<file path="config.mk">
export PLATFORM = asap7
export DESIGN_NAME = stepper_ramp_driver
export DESIGN_NICKNAME = d
export VERILOG_FILES = /design/src/rtl/stepper_ramp_driver.sv
export SDC_FILE = /design/constraint.sdc
export NUM_CORES = 1
export LEC_CHECK = 0
export BUFFER_PORTS_ARGS = -buffer_cell BUFx4_ASAP7_75t_R
export CORE_MARGIN = 1
export CORE_UTILIZATION = 57
export CORNER = WC
export DETAILED_ROUTE_END_ITERATION = 8
export PLACE_DENSITY = 0.82
export SLEW_MARGIN = 20
export SYNTH_ARGS = -nofsm -noshare
export SYNTH_HDL_FRONTEND = slang
export SYNTH_SLANG_ARGS = --single-unit
export TNS_END_PERCENT = 50
</file>
<file path="constraint.sdc">
# times in ps, capacitances in fF
create_clock -name Clock100Mhz -period 1195 [get_ports Clock100Mhz]
set_input_delay 179.25 -clock Clock100Mhz [delete_from_list [all_inputs] [get_ports Clock100Mhz]]
set_output_delay 179.25 -clock Clock100Mhz [all_outputs]
set_load 0.5 [all_outputs]
</file>
<file path="src/rtl/stepper_ramp_driver.sv">
// Stepper motor step/direction generator with trapezoidal speed ramp.
// A command is accepted while Waiting=1. The driver latches the direction,
// waits DIR_SETUP cycles, and then issues StepCount pulses. The period
// shrinks from StartPeriod toward MinPeriod during acceleration and grows back
// during deceleration. A limit switch in the direction of travel or Abort stops
// the move cleanly, without cutting a pulse short.
//
// Ports:
//   Clock100Mhz  - system clock (single domain)
//   Reset        - asynchronous active-high reset
//   StepWrite    - command strobe (sampled only while idle)
//   StepCount    - steps to issue
//   Direction    - 1 = toward end limit, 0 = toward start limit
//   StartPeriod  - first/last step period (cycles)
//   MinPeriod    - cruise period (cycles)
//   RampDelta    - period change per ramp step
//   LimitStart   - start-side limit switch (synchronised, active-high)
//   LimitEnd     - end-side limit switch (synchronised, active-high)
//   Abort        - controlled-stop request
//   StepOutput   - step pulse (registered)
//   DirOutput    - direction to driver (registered)
//   Waiting      - idle and ready for a command (registered)
//   Done         - one-cycle completion pulse (registered)
//   LimitHit     - last move ended by a limit switch
//   StepsDone    - rising edges issued in the current/last move
module stepper_ramp_driver #(
    parameter int CNT_W     = 20,
    parameter int PER_W     = 20,
    parameter int PULSE_W   = 200,
    parameter int DIR_SETUP = 100
) (
    input  logic             Clock100Mhz,
    input  logic             Reset,
    input  logic             StepWrite,
    input  logic [CNT_W-1:0] StepCount,
    input  logic             Direction,
    input  logic [PER_W-1:0] StartPeriod,
    input  logic [PER_W-1:0] MinPeriod,
    input  logic [PER_W-1:0] RampDelta,
    input  logic             LimitStart,
    input  logic             LimitEnd,
    input  logic             Abort,
    output logic             StepOutput,
    output logic             DirOutput,
    output logic             Waiting,
    output logic             Done,
    output logic             LimitHit,
    output logic [CNT_W-1:0] StepsDone
);

    localparam int TMR_W = (PER_W + 1 > 32) ? PER_W + 1 : 32;
    localparam logic [TMR_W-1:0] PULSE_LAST = TMR_W'(PULSE_W - 1);
    localparam logic [TMR_W-1:0] SETUP_LAST = TMR_W'(DIR_SETUP - 1);
    localparam logic [TMR_W-1:0] MIN_PER    = TMR_W'(PULSE_W + 1);

    typedef enum logic [2:0] {IDLE, SETUP, HIGH, LOW, FINISH} state_t;

    state_t             state, state_nxt;
    logic [TMR_W-1:0]   timer, timer_nxt;
    logic [PER_W-1:0]   cur_per, cur_per_nxt;
    logic [CNT_W-1:0]   accel_cnt, accel_cnt_nxt;
    logic [CNT_W-1:0]   steps, steps_nxt;
    logic [CNT_W-1:0]   cmd_cnt, cmd_cnt_nxt;
    logic [PER_W-1:0]   cmd_start, cmd_start_nxt;
    logic [PER_W-1:0]   cmd_min, cmd_min_nxt;
    logic [PER_W-1:0]   cmd_delta, cmd_delta_nxt;
    logic               step_q, step_nxt;
    logic               dir_q, dir_nxt;
    logic               wait_q, wait_nxt;
    logic               done_q, done_nxt;
    logic               hit_q, hit_nxt;
    logic               lim_pend, lim_pend_nxt;
    logic               abort_pend, abort_pend_nxt;

    logic               lim_travel;
    logic               lim_accept;
    logic [PER_W-1:0]   start_sel;
    logic [TMR_W-1:0]   per_ext;
    logic [TMR_W-1:0]   per_eff;
    logic [TMR_W-1:0]   low_load;
    logic [PER_W:0]     per_diff;
    logic [PER_W:0]     per_sum;
    logic [PER_W-1:0]   per_down;
    logic [PER_W-1:0]   per_up;
    logic [CNT_W:0]     half_cnt;
    logic [CNT_W-1:0]   remaining;
    logic               in_decel;
    logic               in_accel;

    assign lim_travel = dir_q ? LimitEnd : LimitStart;
    assign lim_accept = Direction ? LimitEnd : LimitStart;
    assign start_sel  = (StartPeriod > MinPeriod) ? StartPeriod : MinPeriod;

    // Step period never drops below one cycle longer than the pulse, so the
    // output always has at least one low cycle between pulses.
    assign per_ext  = TMR_W'(cur_per);
    assign per_eff  = (per_ext > MIN_PER) ? per_ext : MIN_PER;
    assign low_load = per_eff - MIN_PER;

    // Ramp arithmetic carries one extra bit so underflow/overflow saturate.
    assign per_diff = {1'b0, cur_per} - {1'b0, cmd_delta};
    assign per_sum  = {1'b0, cur_per} + {1'b0, cmd_delta};
    assign per_down = (per_diff[PER_W] || (per_diff[PER_W-1:0] < cmd_min))
                      ? cmd_min : per_diff[PER_W-1:0];
    assign per_up   = (per_sum > {1'b0, cmd_start}) ? cmd_start : per_sum[PER_W-1:0];

    assign half_cnt  = ({1'b0, cmd_cnt} + (CNT_W+1)'(1)) >> 1;
    assign remaining = cmd_cnt - steps;
    assign in_decel  = (remaining <= accel_cnt);
    assign in_accel  = ({1'b0, steps} < half_cnt) && (cur_per > cmd_min);

    always_comb begin
        state_nxt      = state;
        timer_nxt      = timer;
        cur_per_nxt    = cur_per;
        accel_cnt_nxt  = accel_cnt;
        steps_nxt      = steps;
        cmd_cnt_nxt    = cmd_cnt;
        cmd_start_nxt  = cmd_start;
        cmd_min_nxt    = cmd_min;
        cmd_delta_nxt  = cmd_delta;
        step_nxt       = step_q;
        dir_nxt        = dir_q;
        wait_nxt       = wait_q;
        done_nxt       = 1'b0;
        hit_nxt        = hit_q;
        lim_pend_nxt   = lim_pend;
        abort_pend_nxt = abort_pend;

        unique case (state)
            IDLE: begin
                wait_nxt = 1'b1;
                if (StepWrite) begin
                    cmd_cnt_nxt   = StepCount;
                    cmd_start_nxt = StartPeriod;
                    cmd_min_nxt   = MinPeriod;
                    cmd_delta_nxt = RampDelta;
                    cur_per_nxt   = start_sel;
                    accel_cnt_nxt = '0;
                    steps_nxt     = '0;
                    dir_nxt       = Direction;
                    wait_nxt      = 1'b0;
                    hit_nxt       = 1'b0;
                    if (lim_accept) begin
                        hit_nxt   = 1'b1;
                        done_nxt  = 1'b1;
                        state_nxt = FINISH;
                    end else if (StepCount == '0) begin
                        done_nxt  = 1'b1;
                        state_nxt = FINISH;
                    end else begin
                        timer_nxt = SETUP_LAST;
                        state_nxt = SETUP;
                    end
                end
            end

            SETUP: begin
                if (lim_travel || Abort) begin
                    hit_nxt   = lim_travel;
                    done_nxt  = 1'b1;
                    state_nxt = FINISH;
                end else if (timer == '0) begin
                    step_nxt       = 1'b1;
                    steps_nxt      = steps + CNT_W'(1);
                    timer_nxt      = PULSE_LAST;
                    lim_pend_nxt   = 1'b0;
                    abort_pend_nxt = 1'b0;
                    state_nxt      = HIGH;
                end else begin
                    timer_nxt = timer - TMR_W'(1);
                end
            end

            HIGH: begin
                // A stop seen mid-pulse is remembered and acted on once the
                // pulse has run its full width.
                lim_pend_nxt   = lim_pend | lim_travel;
                abort_pend_nxt = abort_pend | Abort;
                if (timer == '0) begin
                    step_nxt = 1'b0;
                    if (lim_pend || lim_travel || abort_pend || Abort) begin
                        hit_nxt   = lim_pend | lim_travel;
                        done_nxt  = 1'b1;
                        state_nxt = FINISH;
                    end else begin
                        timer_nxt = low_load;
                        state_nxt = LOW;
                        if (in_decel) begin
                            cur_per_nxt = per_up;
                        end else if (in_accel) begin
                            cur_per_nxt   = per_down;
                            accel_cnt_nxt = accel_cnt + CNT_W'(1);
                        end
                    end
                end else begin
                    timer_nxt = timer - TMR_W'(1);
                end
            end

            LOW: begin
                if (lim_travel || Abort) begin
                    hit_nxt   = lim_travel;
                    done_nxt  = 1'b1;
                    state_nxt = FINISH;
                end else if (timer == '0) begin
                    if (steps == cmd_cnt) begin
                        done_nxt  = 1'b1;
                        state_nxt = FINISH;
                    end else begin
                        step_nxt       = 1'b1;
                        steps_nxt      = steps + CNT_W'(1);
                        timer_nxt      = PULSE_LAST;
                        lim_pend_nxt   = 1'b0;
                        abort_pend_nxt = 1'b0;
                        state_nxt      = HIGH;
                    end
                end else begin
                    timer_nxt = timer - TMR_W'(1);
                end
            end

            FINISH: begin
                step_nxt  = 1'b0;
                wait_nxt  = 1'b1;
                state_nxt = IDLE;
            end

            default: begin
                state_nxt = IDLE;
            end
        endcase
    end

    always_ff @(posedge Clock100Mhz or posedge Reset) begin
        if (Reset) begin
            state      <= IDLE;
            timer      <= '0;
            cur_per    <= '0;
            accel_cnt  <= '0;
            steps      <= '0;
            cmd_cnt    <= '0;
            cmd_start  <= '0;
            cmd_min    <= '0;
            cmd_delta  <= '0;
            step_q     <= 1'b0;
            dir_q      <= 1'b0;
            wait_q     <= 1'b1;
            done_q     <= 1'b0;
            hit_q      <= 1'b0;
            lim_pend   <= 1'b0;
            abort_pend <= 1'b0;
        end else begin
            state      <= state_nxt;
            timer      <= timer_nxt;
            cur_per    <= cur_per_nxt;
            accel_cnt  <= accel_cnt_nxt;
            steps      <= steps_nxt;
            cmd_cnt    <= cmd_cnt_nxt;
            cmd_start  <= cmd_start_nxt;
            cmd_min    <= cmd_min_nxt;
            cmd_delta  <= cmd_delta_nxt;
            step_q     <= step_nxt;
            dir_q      <= dir_nxt;
            wait_q     <= wait_nxt;
            done_q     <= done_nxt;
            hit_q      <= hit_nxt;
            lim_pend   <= lim_pend_nxt;
            abort_pend <= abort_pend_nxt;
        end
    end

    assign StepOutput = step_q;
    assign DirOutput  = dir_q;
    assign Waiting    = wait_q;
    assign Done       = done_q;
    assign LimitHit   = hit_q;
    assign StepsDone  = steps;

endmodule

</file>
==> qor.csv, run 1 <==
metric,value,unit
run status,"complete, no violations",
clock latency on the worst-skew pair,123,ps
top-area cell type share of the netlist area,0.231,
Yosys reg bits,182,
Worst Path Arrival,1181,ps
synthesized netlist cell count,2332,
HPWL after detailed placement,6020,um
DRT antenna net count,0,
fraction of final layout cells with drive strength greater than 1,0.400,
detailed-route wire length,7750,um
Max Root-Sink Buffers,2,
Inserted Diodes,0,
Max Slew Vio Count,0,
hold buffers post-CTS,0,
placed insts,2650,
Sequential Area,69.0,um^2
number of DRC violations after detailed-routing iteration 0,670,
Placeable Area,518,um^2
vertical extent of the die,24.9,um
total congestion overflow,0,
DRC errors left,0,
largest net degree at the start of global routing,80,
Total GRT Usage,0.148,
"FFs w/ async S/R, synth",1.00,
count of H-tree levels built during CTS,4,
most common flop cell mapped by yosys,DFFASRHQNx1,
share of the cycle needed by the critical path after routing,0.914,
critical-path maximum fanout,21,
DR vias/cell,9.09,
clock slew at the register clock pins of the worst setup and hold paths,22,ps
maximum VDD drop,2.17,mV
Port Buffers,111,
count of nets after finishing,2598,
via count,24434,
post-synthesis cell type count,53,
number of top-level pins,112,
Power Dens Cells,5890,nW/um^2
initial standard-cell utilization of the core,0.576,
Final Instance Count excl. Fillers,2689,
final hold viol count,0,
highest attainable clock frequency,916,MHz
via count of the first global-routing pass,20878,
cell area after technology mapping,298,um^2
fill count,2556,
layout overhead on the synthesized area,7.17,%
leading post-synthesis cells by cell area,"DFFASRHQNx1 (23%), XNOR2x2 (7.0%), OA21x2 (6.6%), AND2x2 (4.1%), AO21x1 (3.8%)",
Slew HR,0.269,
setup repair after global routing missed its margin,no,
buffer cell driving the clock tree root,BUFx8,
static leakage,3.36,uW
Worst setup EP type,flop,
Cell Rows,84,
die footprint,619,um^2
Tightest Pin Transition,234,ps
"Seq/Total Area, Yosys",0.231,
Resized Gates After CTS,0,
sinks on the clock net,182,
post-synthesis average cell area,0.128,um^2
Die X-Extent,24.9,um
CTS tree,done,
buffers inserted during post-CTS setup optimization,0,
Num CTS Buffers,17,
global-route wire length before repair,11600,um
classification of the worst-slack hold path,flop to flop,
number of warning messages in the yosys log,1,
Max Cap Violations,0,
Final Critical Period,1092,ps
"Data required, critical path",1284,ps
mean routed wirelength per cell,2.88,um
CP Class,flop to flop,
Fin Setup TNS,0,ps
Detailed Routing Iterations Pass 1,4,
top cell type by total area after synthesis,DFFASRHQNx1,
Clock Skews,9.65,ps
launching element type of the critical path,flop,
setup violators final,0,
Final GP Congestion,0.683,
Multi-input gate area,207,um^2
-- logic make-up (layout without fill, tap and decap cells) --
group / count (synthesis) / after routing / synth area share
fa+ha+maj: 55 / 55 / 0.0249
buf+inv: 371 / 379 / 0.0763
xor+xnor: 185 / 185 / 0.100
other cells: 1 / 182 / 0.000147
flops: 182 / 182 / 0.231
compound gates: 771 / 771 / 0.327
simple gates: 767 / 767 / 0.241
-- registers in the layout, indices dropped and copies added (netlist names) --
register and flops:
DirOutput 1, LimitHit 1, state 3, StepOutput 1
Done 1, lim_pend 1, timer 32, Waiting 1
cur_per 20, cmd_cnt 20, accel_cnt 20, StepsDone 20
cmd_start 20, abort_pend 1, cmd_delta 20, cmd_min 20
-- placed cells by master, fill, tap and decap left out, types with 13 or more instances in the layout --
cell type and n:
OAI21x1 49, MAJx2 52, OR3x1 78, AOI22x1 31, AND4x1 40, AO221x1 54
AO211x2 25, NOR2x1 58, OR2x2 94, AO21x1 130, OA31x2 24, BUFx2 21
DFFASRHQNx1 182, AOI21x1 42, AOI221x1 13, INVx1 197, BUFx16f 17, AND2x2 141
NAND2x1 127, TIEHIx1 182, XOR2x2 42, XNOR2x2 130, BUFx4 111, OR4x1 47
AND2x4 13, AO22x1 40, AO31x2 25, AO32x1 51, AND3x1 123, XNOR2x1 13
OA211x2 54, OA21x2 192
-- cell usage after synthesis, drive strengths merged, types with 25 or more instances --
cell type	count
NAND2	128
XOR2	42
OR4	47
BUF	173
AND2	154
AO31	25
NOR2	58
OA21	192
OR3	78
MAJ	52
OAI21	49
AO211	25
DFFASRHQN	182
AOI22	31
AO21	131
INV	198
XNOR2	143
AND4	42
AO22	41
AO221	54
AO32	51
OA211	54
OR2	94
AOI21	42
AND3	124
-- worst paths after layout --
kind	endpoint	slack, ps	cells after the start	start
worst max register to register	cur_per[3]	103	16	StepsDone[0]
worst min register to register	LimitHit	84	1	LimitHit
worst max-delay path	cur_per[3]	103	16	StepsDone[0]
worst min-delay path	LimitHit	84	1	LimitHit
max in group asynchronous	cmd_start[6]	850	4	Reset
min in group asynchronous	DirOutput	114	2	Reset
-- per-stage QoR --
stage	worst slack (ps)	util	area, um^2	power [uW]	hold slack, ps
after global routing	87.6	0.617	320	1930	86.3
after global placement	147	0.600	311	1680	82.3
after CTS	119	0.615	318	1850	83.1
after detailed placement	127	0.600	311	1700	83.2
after floorplan	270	-	306	1550	79.1
final	103	0.617	320	1880	83.7
-- layout make-up --
type | instances | share of cell area
inverters | 198 | 0.0273
multi-input cells | 1778 | 0.646
clock buffers | 17 | 0.0166
well taps | 168 | 0.0153
flip-flops and latches | 182 | 0.216
repair buffers | 149 | 0.0475
clock inverters | 15 | 0.00661
tie cells | 182 | 0.0249
-- critical path, stage by stage, from the launching register on --
cell	delay [ps]
DFFASRHQNx1	127
INVx1	54
AND2x2	46
FAx1	38
MAJx2	60
OA211x2	57
OR3x1	65
AO31x2	43
AO21x1	44
OR3x1	54
OA211x2	62
AND3x1	32
AO22x2	47
OA211x2	97
NOR2x1	77
BUFx3	86
AO31x2	52
-- per-layer routing --
layer  share of wire  global-route usage  wire [um]  vias to the layer above
M2              0.32               0.345       2510                    13405
M6           0.00026                   0          2                        0
M1                 -                   -          -                     8577
M4              0.15              0.0397       1190                      194
M7                 0                   0          0                        -
M3              0.49               0.301       3820                     2254
M5             0.030              0.0366        234                        4
-- power by group --
part / internal, uW / total, uW / switching, uW
clock: 81.2 / 148 / 66.8
sequential: 193 / 296 / 102
combinational: 702 / 1440 / 735
Power figures use the tool's default switching activity.
==> run 2: changes to the inputs <==
CORE_UTILIZATION = 65   (was 57)
PLACE_DENSITY = 0.88   (was 0.82)
clock period = 1280 ps   (was 1195 ps; I/O delays follow)
==> qor.csv, run 2 (synthesized netlist as in run 1, its figures left out) <==
metric,value,unit,change
run status,"complete, no violations",,unchanged
net switching component of the power,837,uW,was 904 uW
switching portion of total power,0.477,,was 0.480
Port Buffers,111,,unchanged
CP Class,flop to flop,,unchanged
buffer cell driving the clock tree root,BUFx8,,unchanged
fraction of final layout cells with drive strength greater than 1,0.395,,was 0.400
capture point of the worst reg-to-reg path,cur_per[3],,unchanged
via count of the first global-routing pass,21121,,was 20878
critical hold path startpoint,LimitHit,,unchanged
clock latency on the worst-skew pair,122,ps,was 123 ps
Final GP Congestion,0.641,,was 0.683
fill count,2271,,was 2556
Inserted Diodes,0,,unchanged
setup violators final,0,,unchanged
setup repair after global routing missed its margin,no,,unchanged
Tightest Pin Transition,243,ps,was 234 ps
Fin Setup TNS,0,ps,unchanged
minimum hold slack,84.3,ps,was 83.7 ps
Slew HR,0.239,,was 0.269
final hold viol count,0,,unchanged
layout overhead on the synthesized area,6.46,%,was 7.17%
Worst Path Arrival,1174,ps,was 1181 ps
share of the cycle needed by the critical path after routing,0.851,,was 0.914
Resized Gates After CTS,0,,unchanged
number of DRC violations after detailed-routing iteration 0,727,,was 670
number of top-level pins,112,,unchanged
Max Slew Vio Count,0,,unchanged
CTS tree,done,,unchanged
Logic pwr share,0.755,,was 0.764
Max Cap Violations,0,,unchanged
Detailed Routing Iterations Pass 1,6,,was 4
Clock Power Share,0.081,,was 0.079
global-route wire length before repair,11400,um,was 11600 um
DRT antenna net count,0,,unchanged
R2R cell count,16,,unchanged
via count,24188,,was 24434
Num CTS Buffers,17,,unchanged
sinks on the clock net,182,,unchanged
maximum VDD drop,4.08,mV,was 2.17 mV
register with the most flip-flops,timer,,unchanged
sequential share of power,0.163,,was 0.157
DR vias/cell,9.09,,about the same
Worst setup EP type,flop,,unchanged
buffers inserted during post-CTS setup optimization,0,,unchanged
largest net degree at the start of global routing,81,,was 80
DRC errors left,0,,unchanged
fin util,0.696,,was 0.617
"Data required, critical path",1365,ps,was 1284 ps
static leakage,3.34,uW,was 3.36 uW
sum of M4 wire segment lengths after detailed routing,1050,um,was 1190 um
clock slew at the register clock pins of the worst setup and hold paths,20,ps,was 22 ps
minimum setup slack among reg-to-reg paths,191,ps,was 103 ps
internal power of the cells,915,uW,was 976 uW
Total GRT Usage,0.162,,was 0.148
HPWL after detailed placement,5760,um,was 6020 um
detailed-route wire length,7570,um,was 7750 um
launching element type of the critical path,flop,,unchanged
Worst Hold Path Cells,1,,unchanged
"commonest cells after routing, fill and taps aside","INVx1 (197), OA21x2 (192), DFFASRHQNx1 (182), TIEHIx1 (182), AND2x2 (141)",,unchanged
hold buffers post-CTS,0,,unchanged
routed length on M2,2310,um,was 2510 um
Clock Skews,10.3,ps,was 9.65 ps
total congestion overflow,0,,unchanged
critical-path maximum fanout,21,,unchanged
Power Dens Cells,5530,nW/um^2,was 5890 nW/um^2
vertical extent of the die,23.4,um,was 24.9 um
Max Root-Sink Buffers,2,,unchanged
die footprint,549,um^2,was 619 um^2
RR Startpoint,StepsDone[0],,unchanged
highest attainable clock frequency,918,MHz,was 916 MHz
Cell Rows,79,,was 84
endpoint of the worst hold-timing path,LimitHit,,unchanged
mean routed wirelength per cell,2.84,um,was 2.88 um
Largest register FFs,32,,unchanged
count of H-tree levels built during CTS,4,,unchanged
Final Critical Period,1089,ps,was 1092 ps
count of nets after finishing,2581,,was 2598
Placeable Area,456,um^2,was 518 um^2
initial standard-cell utilization of the core,0.654,,was 0.576
classification of the worst-slack hold path,flop to flop,,unchanged
total M3 wirelength after detailed routing,3850,um,was 3820 um
"leading cell type in the layout, fill and taps excluded",INVx1,,unchanged
Die X-Extent,23.4,um,was 24.9 um
[run 2: how the worst max path moves through the flow]
stage,cells past startpoint,start,slack (ps),endpoint
detailed placement,16,StepsDone[0],222,cur_per[5]
finish,16,StepsDone[0],191,cur_per[3]
CTS,16,StepsDone[0],212,cur_per[3]
global route,16,StepsDone[0],172,cur_per[3]
global placement,16,StepsDone[0],239,cur_per[2]
floorplan,18,cur_per[1],355,cur_per[1]
[run 2: cell type report]
cell class	instances	area (um^2)	area share
inverters	198	8.73	0.0275
clock buffers	22	6.24	0.0196
well taps	158	4.61	0.0145
flip-flops and latches	182	69.0	0.217
tie cells	182	7.96	0.0251
repair buffers	132	13.7	0.0433
clock inverters	8	0.787	0.00248
multi-input cells	1778	207	0.650
[run 2: stage by stage]
step	area (um^2)	instances	setup WS [ps]	power (uW)
after global placement	309	2624	239	1560
after floorplan	306	2513	355	1450
final	318	2660	191	1760
after CTS	316	2654	212	1720
after global routing	318	2660	172	1800
after detailed placement	309	2624	222	1580
[run 2: layer usage]
layer | GRT usage | up-vias | part of all wire
M3 | 0.341 | 2244 | 0.51
M6 | 0 | 2 | 0.00040
M5 | 0.0548 | 10 | 0.046
M1 | - | 8538 | -
M2 | 0.351 | 13151 | 0.31
M4 | 0.0407 | 243 | 0.14
M7 | 0.000607 | - | 0.00040
[run 2: power by group through the flow]
stage	Clock, uW	Combinational, uW	Sequential, uW
global placement	0	1270	285
finish	142	1330	287
floorplan	0	1220	221
detailed placement	0	1290	287
global route	148	1360	291
CTS	143	1300	285
[run 2: critical path, stage by stage (launching register included)]
cell and delay [ps]:
DFFASRHQNx1 129, INVx1 52, AND2x2 45, FAx1 36, MAJx2 59, OA211x2 56
OR3x1 64, AO31x2 43, AO21x1 43, OR3x1 53, OA211x2 63, AND3x1 33
AO22x2 48, OA211x2 94, NOR2x1 83, BUFx3 85, AO31x2 50
==> run 3: changes to the inputs <==
CORE_MARGIN = 2   (was 1)
==> qor.csv, run 3 (synthesized netlist as in run 1, its figures left out) <==
metric,value,unit,change
run status,"complete, no violations",,unchanged
classification of the worst-slack hold path,flop to flop,,unchanged
die footprint,646,um^2,was 549 um^2
CP Class,flop to flop,,unchanged
critical path's slowest cell,DFFASRHQNx1,,unchanged
Max Slew Vio Count,0,,unchanged
Max Cap Violations,0,,unchanged
clock slew at the register clock pins of the worst setup and hold paths,21,ps,was 20 ps
total M3 wirelength after detailed routing,3730,um,was 3850 um
buffers inserted during post-CTS setup optimization,0,,unchanged
share of the cycle needed by the critical path after routing,0.855,,was 0.851
"CP delay by family, top",simple AND/OR/NAND/NOR gates,,was compound AO/OA/AOI/OAI gates
final hold viol count,0,,unchanged
Fin Setup TNS,0,ps,unchanged
total congestion overflow,0,,unchanged
sinks on the clock net,182,,unchanged
Inserted Diodes,0,,unchanged
Placeable Area,449,um^2,was 456 um^2
detailed-route wire length,7730,um,was 7570 um
Final GP Congestion,0.675,,was 0.641
register with the most flip-flops,timer,,unchanged
number of top-level pins,112,,unchanged
Worst Path Arrival,1182,ps,was 1174 ps
DR vias/cell,9.23,,was 9.09
setup repair after global routing missed its margin,no,,unchanged
hold buffers post-CTS,0,,unchanged
highest attainable clock frequency,914,MHz,was 918 MHz
"leading cell type in the layout, fill and taps excluded",INVx1,,unchanged
Slew HR,0.275,,was 0.239
buffer cell driving the clock tree root,BUFx8,,unchanged
sum of M4 wire segment lengths after detailed routing,1340,um,was 1050 um
R2R cell count,17,,was 16
Sequential Area,69.0,um^2,unchanged
DRT antenna net count,0,,unchanged
layout overhead on the synthesized area,6.81,%,was 6.46%
buffering stage count on the worst path with inverters included,3,,was 2
routed length on M2,2410,um,was 2310 um
clock latency on the worst-skew pair,123,ps,was 122 ps
count of nets after finishing,2586,,was 2581
mean routed wirelength per cell,2.90,um,was 2.84 um
launching element type of the critical path,flop,,unchanged
static leakage,3.37,uW,was 3.34 uW
maximum VDD drop,2.52,mV,was 4.08 mV
Largest register FFs,32,,unchanged
number of cells on the critical path,17,,was 16
initial standard-cell utilization of the core,0.664,,was 0.654
CTS tree,done,,unchanged
via count of the first global-routing pass,21022,,was 21121
highest cell delay on the worst timing path,139,ps,was 129 ps
RR Startpoint,cur_per[1],,was StepsDone[0]
"commonest cells after routing, fill and taps aside","INVx1 (197), OA21x2 (192), DFFASRHQNx1 (182), TIEHIx1 (182), AND2x2 (141)",,unchanged
Num CTS Buffers,17,,unchanged
vertical extent of the die,25.4,um,was 23.4 um
largest net degree at the start of global routing,82,,was 81
DP Area,310,um^2,was 309 um^2
fraction of final layout cells with drive strength greater than 1,0.397,,was 0.395
Die X-Extent,25.4,um,was 23.4 um
endpoint of the worst hold-timing path,LimitHit,,unchanged
Max Root-Sink Buffers,2,,unchanged
"Data required, critical path",1368,ps,was 1365 ps
capture point of the worst reg-to-reg path,cur_per[2],,was cur_per[3]
fill count,2164,,was 2271
DRC errors left,0,,unchanged
setup violators final,0,,unchanged
number of DRC violations after detailed-routing iteration 0,908,,was 727
Total GRT Usage,0.137,,was 0.162
Worst Hold Path Cells,1,,unchanged
minimum setup slack among reg-to-reg paths,186,ps,was 191 ps
via count,24610,,was 24188
post-route cell area,319,um^2,was 318 um^2
HPWL after detailed placement,5960,um,was 5760 um
Tightest Pin Transition,232,ps,was 243 ps
Detailed Routing Iterations Pass 1,5,,was 6
global-route wire length before repair,11500,um,was 11400 um
Final Critical Period,1094,ps,was 1089 ps
Resized Gates After CTS,0,,unchanged
critical hold path startpoint,LimitHit,,unchanged
chain of cells forming the critical path,INVx1 -> FAx1 -> MAJx2 -> OA21x2 -> OA21x2 -> AO21x1 -> AND3x1 -> OR5x1 -> OR4x1 -> OR5x1 -> OR4x1 -> BUFx6f -> BUFx4f -> AND2x2 -> AOI22x1 -> OA31x2 -> AO31x2,,was INVx1 -> AND2x2 -> FAx1 -> MAJx2 -> OA211x2 -> OR3x1 -> AO31x2 -> AO21x1 -> OR3x1 -> OA211x2 -> AND3x1 -> AO22x2 -> OA211x2 -> NOR2x1 -> BUFx3 -> AO31x2
Cell Rows,78,,was 79
Multi-input gate area,207,um^2,unchanged
Power Dens Cells,5520,nW/um^2,was 5530 nW/um^2
Clock Skews,9.98,ps,was 10.3 ps
count of H-tree levels built during CTS,4,,unchanged
Worst setup EP type,flop,,unchanged
critical-path maximum fanout,9,,was 21
Port Buffers,111,,unchanged
minimum hold slack,84.7,ps,was 84.3 ps
==> run 3: how the worst max path moves through the flow <==
stage | from | to | slack [ps]
2_1_floorplan | cur_per[1] | cur_per[1] | 355
3_3_place_gp | cur_per[1] | cur_per[6] | 236
3_5_place_dp | cur_per[1] | cur_per[2] | 210
4_1_cts | cur_per[1] | cur_per[6] | 206
5_1_grt | cur_per[1] | cur_per[2] | 180
6_report | cur_per[1] | cur_per[2] | 186
==> run 3: metrics by stage <==
step                instances  total power, uW   util  setup WS, ps
finish                   2665             1760  0.709           186
global route             2665             1800  0.709           180
CTS                      2657             1720  0.705           206
detailed placement       2625             1570  0.689           210
global placement         2623             1560  0.689           236
floorplan                2513             1450      -           355
==> run 3: power breakdown <==
part | internal (uW) | total [uW] | switching, uW
clock network | 81.9 | 141 | 59.4
registers | 180 | 286 | 106
logic | 653 | 1330 | 676
==> run 3: worst register-to-register path: cells and delay by family (launching register included) <==
kind | cells | stage delay [ps]
AO/OA/AOI/OAI | 6 | 249
adder cells (fa/ha/maj) | 2 | 114
buffers and inverters | 3 | 164
flip-flops | 1 | 139
AND/OR/NAND/NOR | 6 | 396
==> run 3: layout make-up <==
class	count	area share
inverters	198	0.0274
tie cells	182	0.0250
flip-flops and latches	182	0.217
multi-input cells	1778	0.648
clock buffers	20	0.0186
clock inverters	12	0.00352
repair buffers	137	0.0466
well taps	156	0.0143
==> run 3: layer usage <==
metal	global-route usage	vias to the layer above	share of wire
M1	-	8550	-
M2	0.319	13244	0.31
M3	0.271	2537	0.48
M4	0.0485	262	0.17
M5	0.0320	13	0.029
M6	0	4	0.0013
M7	0.00148	-	0.0012
